--- src/rtl/srm_controller.sv ---
// Multicycle Moore sequencer for the Simple RISC Machine datapath.
// Steps one latched instruction through read, execute and writeback.
module srm_controller #(
    parameter logic [2:0] OPC_ALU = 3'b101,
    parameter logic [2:0] OPC_MOV = 3'b110
) (
    input  logic       clk,
    input  logic       reset_n,
    input  logic       s,
    input  logic [2:0] opcode,
    input  logic [1:0] op,
    output logic       w,
    output logic [2:0] nsel,
    output logic [1:0] vsel,
    output logic       loada,
    output logic       loadb,
    output logic       loadc,
    output logic       loads,
    output logic       asel,
    output logic       bsel,
    output logic       write,
    output logic       illegal
);

    typedef enum logic [2:0] {
        S_WAIT     = 3'd0,
        S_DECODE   = 3'd1,
        S_WR_IMM   = 3'd2,
        S_GET_A    = 3'd3,
        S_GET_B    = 3'd4,
        S_EXEC     = 3'd5,
        S_EXEC_CMP = 3'd6,
        S_WR_REG   = 3'd7
    } state_e;

    state_e     state_q, state_d;
    logic [2:0] opcode_q, opcode_d;
    logic [1:0] op_q, op_d;

    logic is_mov_imm, is_mov_reg, is_mvn, is_alu2, is_cmp, is_legal;

    // Instruction class is decoded from the latched fields only
    always_comb begin
        is_mov_imm = (opcode_q == OPC_MOV) && (op_q == 2'b10);
        is_mov_reg = (opcode_q == OPC_MOV) && (op_q == 2'b00);
        is_mvn     = (opcode_q == OPC_ALU) && (op_q == 2'b11);
        is_alu2    = (opcode_q == OPC_ALU) && (op_q != 2'b11);
        is_cmp     = (opcode_q == OPC_ALU) && (op_q == 2'b01);
        is_legal   = is_mov_imm | is_mov_reg | is_mvn | is_alu2;
    end

    always_ff @(posedge clk or negedge reset_n) begin
        if (!reset_n) begin
            state_q  <= S_WAIT;
            opcode_q <= 3'b000;
            op_q     <= 2'b00;
        end else begin
            state_q  <= state_d;
            opcode_q <= opcode_d;
            op_q     <= op_d;
        end
    end

    always_comb begin
        state_d  = state_q;
        opcode_d = opcode_q;
        op_d     = op_q;
        unique case (state_q)
            S_WAIT: begin
                if (s) begin
                    state_d  = S_DECODE;
                    opcode_d = opcode;
                    op_d     = op;
                end
            end
            S_DECODE: begin
                if (is_mov_imm) begin
                    state_d = S_WR_IMM;
                end else if (is_mov_reg || is_mvn) begin
                    state_d = S_GET_B;
                end else if (is_alu2) begin
                    state_d = S_GET_A;
                end else begin
                    state_d = S_WAIT;
                end
            end
            S_WR_IMM:   state_d = S_WAIT;
            S_GET_A:    state_d = S_GET_B;
            S_GET_B:    state_d = is_cmp ? S_EXEC_CMP : S_EXEC;
            S_EXEC:     state_d = S_WR_REG;
            S_EXEC_CMP: state_d = S_WAIT;
            S_WR_REG:   state_d = S_WAIT;
            default:    state_d = S_WAIT;
        endcase
    end

    always_comb begin
        w       = 1'b0;
        nsel    = 3'b000;
        vsel    = 2'b00;
        loada   = 1'b0;
        loadb   = 1'b0;
        loadc   = 1'b0;
        loads   = 1'b0;
        asel    = 1'b0;
        bsel    = 1'b0;
        write   = 1'b0;
        illegal = 1'b0;
        unique case (state_q)
            S_WAIT:   w = 1'b1;
            S_DECODE: illegal = !is_legal;
            S_WR_IMM: begin
                nsel  = 3'b100;
                vsel  = 2'b01;
                write = 1'b1;
            end
            S_GET_A: begin
                nsel  = 3'b100;
                loada = 1'b1;
            end
            S_GET_B: begin
                nsel  = 3'b001;
                loadb = 1'b1;
            end
            S_EXEC: begin
                loadc = 1'b1;
                asel  = is_mov_reg;
            end
            S_EXEC_CMP: loads = 1'b1;
            S_WR_REG: begin
                nsel  = 3'b010;
                write = 1'b1;
            end
            default: w = 1'b0;
        endcase
    end

endmodule

--- config.mk ---
export PLATFORM = ihp-sg13g2
export DESIGN_NAME = srm_controller
export DESIGN_NICKNAME = d
export VERILOG_FILES = /design/src/rtl/srm_controller.sv
export SDC_FILE = /design/constraint.sdc
export NUM_CORES = 1
export LEC_CHECK = 0
export BUFFER_PORTS_ARGS = -buffer_cell sg13g2_buf_4
export CORE_AREA = 18 18 81 84
export DETAILED_ROUTE_END_ITERATION = 6
export DIE_AREA = 0 0 99 102
export SLEW_MARGIN = 15
export SYNTH_ARGS = -nofsm -noshare
export SYNTH_HDL_FRONTEND = slang
export SYNTH_SLANG_ARGS = --single-unit
--- constraint.sdc ---
create_clock -name clk -period 0.95 [get_ports clk]
set_input_delay 0.095 -clock clk [delete_from_list [all_inputs] [get_ports clk]]
set_output_delay 0.095 -clock clk [all_outputs]
set_load 0.05 [all_outputs]
==> results of run 1 <==
-- final cells by class --
class	count	area share [%]
clock buffers	3	2.013
inverters	3	1.477
multi-input cells	41	34.77
flip-flops and latches	8	29.66
tie cells	2	1.074
repair buffers	33	31.01
-- layer usage --
layer	global-route usage (%)	wire length (µm)	up-vias	share of wire, %
Metal2	5.689	819	203	42
Metal1	-	-	261	-
Metal5	0	0	-	0
Metal3	5.500	1125	4	57
Metal4	0	19	0	0.97
-- worst max-delay path: cells and delay by family (launching register included) --
kind | cells | cell delay (ps)
AOI/OAI and AO/OA | 1 | 90
and+or+nand+nor | 3 | 270
buffers and inverters | 1 | 100
DFF | 1 | 200
-- per-stage QoR --
step	util, %	setup TNS, ps	cells
4_1_cts	30.95	0	80
6_report	33.71	0	90
5_1_grt	33.71	-57.13	90
3_3_place_gp	29.73	0	77
2_1_floorplan	-	-104.0	59
3_5_place_dp	29.73	0	77
-- what timing repair did --
item,in CTS,in global routing
setup buffers,0,10
setup endpoints to repair,5,7
resized for setup,6,8
pin swaps,0,3
-- report_power, final --
group | total [µW] | switching (µW) | internal (µW)
Combinational | 1000 | 524 | 477
Clock | 128 | 65.4 | 62.3
Sequential | 785 | 105 | 680
-- final timing paths --
path | startpoint | to | slack (ps)
setup / recovery | opcode_q[0]$_DFFE_PN0P_ | illegal | 40
hold / removal | opcode[1] | opcode_q[1]$_DFFE_PN0P_ | 140
setup reg to reg | opcode_q[0]$_DFFE_PN0P_ | state_q[1]$_DFFE_PN0P_ | 50
hold reg to reg | opcode_q[1]$_DFFE_PN0P_ | opcode_q[1]$_DFFE_PN0P_ | 350
max in group asynchronous | reset_n | opcode_q[2]$_DFFE_PN0P_ | 760
min in group asynchronous | reset_n | state_q[0]$_DFFE_PN0P_ | 160
-- flip-flops by register name, indices dropped and copies added (netlist names) --
register	flops
opcode_q	3
state_q	3
op_q	2
-- layout by cell type (no fill, tap or decap), drive strengths merged --
cell    instances
nand3           1
mux2            5
a221oi          1
nor2            6
and4            1
nand2           3
and3            2
nor2b           4
and2            3
nor3            6
buf            36
nand4           1
nand2b          2
a21oi           1
xnor2           1
o21ai           4
dfrbpq          8
tielo           2
inv             3
-- cells by family (layout without fill, tap and decap cells) --
family / Yosys count / in the layout / share of synthesized area, %
XOR/XNOR: 1 / 1 / 1.563
multiplexers: 5 / 5 / 9.961
AND/OR/NAND/NOR: 29 / 29 / 29.88
AO/OA/AOI/OAI: 6 / 6 / 6.445
flip-flops: 8 / 8 / 42.19
other: 1 / 2 / 0.7813
buffers and inverters: 8 / 39 / 9.180
==> results_dict.tcl, run 1 <==
set metrics [dict create \
    drv_fanout 0 \
    fin_nets 100 \
    critical_path_class "reg -> out" \
    place_area_um2 1192 \
    hold_class "in -> reg" \
    critPathMaxStageDelay_ps 200 \
    cts_htree_levels 1 \
    powerDensity_nw_per_um2 1417 \
    peakVddDrop_mv 21.58 \
    tightest_slew_ps 126.5 \
    cts.clk_slew.worst_paths_ps 50 \
    fmax_mhz 1101 \
    cts_num_sinks 8 \
    crit_slowest_cell "dfrbpq_2" \
    die_h_um 102 \
    arrival_ps 810 \
    ys_top_cells_by_area "dfrbpq_1, mux2_1, nor3_1" \
    fin_ws_ps 41.68 \
    place.gp.congestion 0.4705 \
    num_io_pins 22 \
    yosysTopAreaCell "dfrbpq_1" \
    hold-worst-slack_ps 137.4 \
    grt_pass1_vias 500 \
    via_per_inst 5.200 \
    synth_most_common_cell "dfrbpq_1" \
    diodes 0 \
    initial_utilization_pct 23.17 \
    dp_slack_ps 132.4 \
    n_tap_cell 0 \
    dr.pass1.iters 2 \
    crit_chain "nand2b_2 -> nor2_2 -> o21ai_1 -> and3_1 -> buf_8" \
    coreArea_um2 4010 \
    hpwl_mm 1.560 \
    cts_inserted_buffers 3 \
    syn_inst 58 \
    gr-total-overflow 0 \
    slew_violations 0 \
    period_share_pct 95.61 \
    ys_top_cells_by_count "dfrbpq_1, nor3_1, nor2_1" \
    drtAntennaViolNets 0 \
    syn_to_final_growth_pct 45.51 \
    yosysUniqueCellTypes 25 \
    cp-start-kind "flip-flop" \
    die_x_um 99 \
    clockBufferDepth 2 \
    avgSynthCellArea_um2 16.02 \
    yosysWarnings 1 \
    r2r_cells 5 \
    post-route-min-period_ps 908.3 \
    cts_tree "built" \
    netlist_area_um2 929.0 \
    final-seq-area_um2 401.0 \
    antenna_found_initial 0 \
    rsz0062_at_grt "yes" \
    hold_depth 2 \
    synth-seq-cells 8 \
    multi_input_area_um2 469.9 \
    final_design_area_no_fill_um2 1352 \
    critPathMaxFanout 4 \
    wl_per_cell_um 21.83 \
    synthFlopType "dfrbpq_1" \
    grt_pass1_wl_mm 3.088 \
    drc 0 \
    drive_gt1_share_pct 45.56 \
    required_ps 850 \
    cts_root_buffer "buf_2" \
    grt_max_degree 9 \
    finClkSkew_ps 4.277 \
    end_kind "output pin" \
    io_buffers 19 \
    synth_top_cell_area_share_pct 42.19 \
    rows 17 \
    clk_latency_ps 150 \
    finalSetupViolCount 0 \
    seq_area_frac_synth_pct 42.19 \
    drtIter0Drc 43 \
    die_area_um2 10100 \
    wl_mm 1.965 \
    leakage_uw 0.1769 \
    ctsHoldBuffers 0 \
    vias 468 \
    fillers 263 \
    total_power_uw 1915 \
    drv_cap 0 \
    grt.total_usage_pct 2.806 \
    slew_headroom_pct 94.96 \
    outcome "complete, no violations" \
    finalHoldViolCount 0 \
]
(Power assumes the default switching activity.)
==> run 2, diff against run 1 <==
Settings changed: ABC_AREA set to 1, REMOVE_ABC_BUFFERS set to 1.
==> results_dict.tcl, run 2 <==
set metrics [dict create \
    wl_mm 2.356 \
    place_area_um2 1188 \
    worstHoldStart "op[1]" \
    final_common_cell "buf_4" \
    synth_top_cell_area_share_pct 43.64 \
    critical_path_class "reg -> out" \
    r2r-start "state_q[2]$_DFFE_PN0P_" \
    fin_nets 118 \
    end_kind "output pin" \
    coreArea_um2 4010 \
    cp-start-kind "flip-flop" \
    cp.buffers_inverters 3 \
    cts_inserted_buffers 3 \
    dp_slack_ps 41.42 \
    fmax_mhz 1071 \
    r2r_cells 10 \
    grt_pass1_wl_mm 3.247 \
    n_tap_cell 0 \
    final_design_area_no_fill_um2 1466 \
    synthFlopType "dfrbpq_1" \
    clk_latency_ps 150 \
    drtIter0Drc 53 \
    tns_ps 0 \
    fillers 265 \
    ctsHoldBuffers 0 \
    peakVddDrop_mv 16.16 \
    drive_gt1_share_pct 50.93 \
    synth_most_common_cell "nor2_1" \
    period_share_pct 98.25 \
    cts.clk_slew.worst_paths_ps 50 \
    vias 544 \
    holdPathEnd "op_q[1]$_DFFE_PN0P_" \
    r2r_end "state_q[0]$_DFFE_PN0P_" \
    leakage_uw 0.1701 \
    yosysWarnings 1 \
    drc 0 \
    wl_per_cell_um 21.81 \
    rows 17 \
    hold_class "in -> reg" \
    clockBufferDepth 2 \
    die_area_um2 10100 \
    crit_top_cell "nor3_2" \
    die_x_um 99 \
    via_per_inst 5.037 \
    tightest_slew_ps 139.2 \
    cts_tree "built" \
    powerDensity_nw_per_um2 1577 \
    cts_root_buffer "buf_2" \
    timing.reg2reg.setup_slack_ps 50 \
    slew_headroom_pct 94.45 \
    arrival_ps 840 \
    place.gp.congestion 0.4543 \
    num_io_pins 22 \
    yosysUniqueCellTypes 16 \
    ys_top_cells_by_area "dfrbpq_1, nor2_1, nand2_1" \
    hpwl_mm 1.614 \
    critPathMaxStageDelay_ps 210 \
    dr.pass1.iters 4 \
    finClkSkew_ps 8.863 \
    antenna_found_initial 0 \
    ys_top_cells_by_count "nor2_1, nand2_1, dfrbpq_1, inv_1" \
    seq_area_frac_synth_pct 43.64 \
    crit_slowest_cell "dfrbpq_2" \
    gr-total-overflow 0 \
    slew_violations 0 \
    synth-seq-cells 8 \
    critPathMaxFanout 5 \
    fin_ws_ps 16.60 \
    drv_fanout 0 \
    finalHoldViolCount 0 \
    outcome "complete, no violations" \
    grt_max_degree 9 \
    yosysTopAreaCell "dfrbpq_1" \
    rsz0062_at_grt "yes" \
    post-route-min-period_ps 933.4 \
    crit_family "buffers and inverters" \
    hold-worst-slack_ps 120.4 \
    syn_to_final_growth_pct 63.23 \
    netlist_area_um2 898.1 \
    drtAntennaViolNets 0 \
    grt_pass1_vias 536 \
    top_regs "opcode_q x3, state_q x3, op_q x2" \
    drv_cap 0 \
    required_ps 850 \
    cts_htree_levels 1 \
    hold_depth 3 \
    crit_chain "buf_1 -> nor3_2 -> inv_1 -> nor3_2 -> buf_8" \
    mostFrequentLayoutCells "buf_4, buf_1, nand2_1" \
    initial_utilization_pct 22.40 \
    grt.total_usage_pct 3.025 \
    diodes 0 \
    avgSynthCellArea_um2 12.83 \
    io_buffers 19 \
    finalSetupViolCount 0 \
    die_h_um 102 \
    syn_inst 70 \
    cts_num_sinks 8 \
]
-- run 2: changes by cell type after synthesis, sizes merged, moves of 2 or more --
cell	change
o21ai	-4
nand2	+11
nand2b	+2
nor2	+8
buf	-2
inv	+6
mux2	-3
and3	-2
a21oi	+3
nor3	-2
and2	-3
-- run 2: final cells by class --
class / instances / area (µm²) / share of cell area, %
clock buffers: 3 / 27.22 / 1.856
inverters: 9 / 58.06 / 3.960
multi-input cells: 49 / 495.3 / 33.79
flip-flops and latches: 8 / 404.6 / 27.60
tie cells: 2 / 14.52 / 0.9901
repair buffers: 37 / 466.3 / 31.81
-- run 2: kinds of logic (layout without fill, tap and decap cells) --
logic type	after synthesis	after routing	synth area share, %
simple gates	43	43	39.39
buf+inv	12	49	8.081
flops	8	8	43.64
compound gates	4	4	4.040
mux	2	2	4.040
other cells	1	2	0.8081
-- run 2: worst max-delay path by stage --
stage	cells past startpoint	from	slack [ps]	to
2_1_floorplan	8	state_q[2]$_DFFE_PN0P_	-470	state_q[0]$_DFFE_PN0P_
3_3_place_gp	5	state_q[0]$_DFFE_PN0P_	90	illegal
3_5_place_dp	6	state_q[2]$_DFFE_PN0P_	40	asel
4_1_cts	4	state_q[0]$_DFFE_PN0P_	-10	loada
5_1_grt	5	state_q[2]$_DFFE_PN0P_	-60	illegal
6_report	5	state_q[2]$_DFFE_PN0P_	20	illegal
-- run 2: timing repair --
item	CTS	global route
pin swaps	2	7
gates resized for setup	13	23
setup endpoints to repair	7	9
setup buffers	5	9
-- run 2: power by group --
part	internal (µW)	switching (µW)	total (µW)
clock	62.4	71.8	134
sequential	707	118	825
combinational	600	752	1350
-- run 2: per-layer routing --
metal   track usage (%)  vias up  wire length [µm]
Metal5                0        -                 0
Metal4                0        0                23
Metal3            5.648       10              1120
Metal2            6.488      236              1212
Metal1                -      298                 -
-- run 2: per-stage QoR --
stage | total power (µW) | std cells | utilization (%)
global placement | 1780 | 91 | 29.64
CTS | 2064 | 99 | 32.71
floorplan | 1432 | 68 | -
detailed placement | 1794 | 91 | 29.64
finish | 2311 | 108 | 36.56
global route | 2452 | 108 | 36.56
-- run 2: worst register-to-register path, delay by kind of cell (launching register included) --
family                 cells  stage delay (ps)
flip-flops                 1              210
buffers and inverters      4              300
AND/OR/NAND/NOR            6              280
==> run 3, diff against run 2 <==
Settings changed: RECOVER_POWER set to 50.
==> results_dict.tcl, run 3 (synthesis gave the netlist of run 2 again) <==
set metrics [dict create \
    dp_slack_ps 41.42 \
    cts_num_sinks 8 \
    leakage_uw 0.1702 \
    cts.clk_slew.worst_paths_ps 50 \
    startpoint "state_q[2]$_DFFE_PN0P_" \
    grt_pass1_vias 536 \
    fin_nets 118 \
    cts_inserted_buffers 3 \
    place.gp.congestion 0.4543 \
    dr.pass1.iters 4 \
    fin_ws_ps 16.98 \
    outcome "complete, no violations" \
    hpwl_mm 1.614 \
    drc 0 \
    arrival_ps 840 \
    initial_utilization_pct 22.40 \
    via_per_inst 5.046 \
    tns_ps 0 \
    drv_fanout 0 \
    clk_latency_ps 150 \
    finClkSkew_ps 9.078 \
    hold_depth 3 \
    grt.total_usage_pct 3.025 \
    drive_gt1_share_pct 50.00 \
    top_regs "opcode_q x3, state_q x3, op_q x2" \
    slew_headroom_pct 90.67 \
    peakVddDrop_mv 16.15 \
    finalHoldViolCount 0 \
    multi_input_area_um2 495.3 \
    rsz0062_at_grt "yes" \
    diodes 0 \
    clockBufferDepth 2 \
    fmax_mhz 1072 \
    drv_cap 0 \
    cts_tree "built" \
    critPathMaxFanout 5 \
    hold_class "in -> reg" \
    n_tap_cell 0 \
    endpoint "illegal" \
    powerDensity_nw_per_um2 1581 \
    r2r_end "state_q[0]$_DFFE_PN0P_" \
    coreArea_um2 4010 \
    syn_to_final_growth_pct 62.42 \
    r2r_cells 10 \
    wl_per_cell_um 21.75 \
    die_area_um2 10100 \
    finalSetupViolCount 0 \
    cts_root_buffer "buf_2" \
    gr-total-overflow 0 \
    die_h_um 102 \
    required_ps 850 \
    timing.reg2reg.setup_slack_ps 60 \
    hold-worst-slack_ps 120.5 \
    tightest_slew_ps 234.0 \
    vias 545 \
    cp-start-kind "flip-flop" \
    critical_path_class "reg -> out" \
    fillers 266 \
    period_share_pct 98.21 \
    antenna_found_initial 0 \
    io_buffers 19 \
    grt_max_degree 9 \
    r2r-start "state_q[2]$_DFFE_PN0P_" \
    slew_violations 0 \
    end_kind "output pin" \
    drtAntennaViolNets 0 \
    drtIter0Drc 59 \
    grt_pass1_wl_mm 3.247 \
    final-seq-area_um2 404.6 \
    wl_mm 2.349 \
    die_x_um 99 \
    num_io_pins 22 \
    post-route-min-period_ps 933.0 \
    mostFrequentLayoutCells "buf_4, buf_1, nand2_1" \
    rows 17 \
    cts_htree_levels 1 \
]
-- run 3: critical path, cell delays in order (launching register included) --
cell,delay (ps)
dfrbpq_2,210
buf_1,80
nor3_2,120
inv_1,60
nor3_2,100
buf_8,120
-- run 3: layout make-up --
cell class,count,area share [%]
repair buffers,37,31.47
multi-input cells,49,33.96
flip-flops and latches,8,27.74
tie cells,2,0.9950
inverters,9,3.980
clock buffers,3,1.866
-- run 3: through the flow --
step                power (µW)  std cells  area [µm²]  utilization, %
floorplan                 1432         68       883.6               -
global placement          1780         91        1188           29.64
detailed placement        1794         91        1188           29.64
CTS                       2064         99        1312           32.71
global route              2450        108        1459           36.38
finish                    2306        108        1459           36.38
-- run 3: timing repair --
| item | in CTS | in global routing |
|---|---|---|
| pin swaps | 2 | 7 |
| resized for setup | 13 | 23 |
| setup buffers | 5 | 9 |
| endpoints found under the setup margin | 7 | 9 |
| hold buffers | 0 | 0 |
-- run 3: layer usage --
metal | routed length [µm] | global-route usage (%) | vias up
Metal1 | - | - | 299
Metal2 | 1173 | 6.488 | 230
Metal3 | 1111 | 5.648 | 16
Metal4 | 63 | 0 | 0
Metal5 | 0 | 0 | -
-- run 3: worst min-delay path by stage --
stage | endpoint | from | slack, ps
global placement | opcode_q[1]$_DFFE_PN0P_ | opcode[1] | 270
floorplan | op_q[0]$_DFFE_PN0P_ | reset_n | 190
detailed placement | opcode_q[1]$_DFFE_PN0P_ | opcode[1] | 280
CTS | opcode_q[1]$_DFFE_PN0P_ | opcode[1] | 110
finish | op_q[1]$_DFFE_PN0P_ | op[1] | 120
global route | op_q[1]$_DFFE_PN0P_ | op[1] | 110
-- run 3: where the power goes --
part / switching, µW / internal (µW) / total, µW
registers: 116 / 707 / 823
logic: 751 / 598 / 1350
clock network: 72.0 / 62.4 / 135
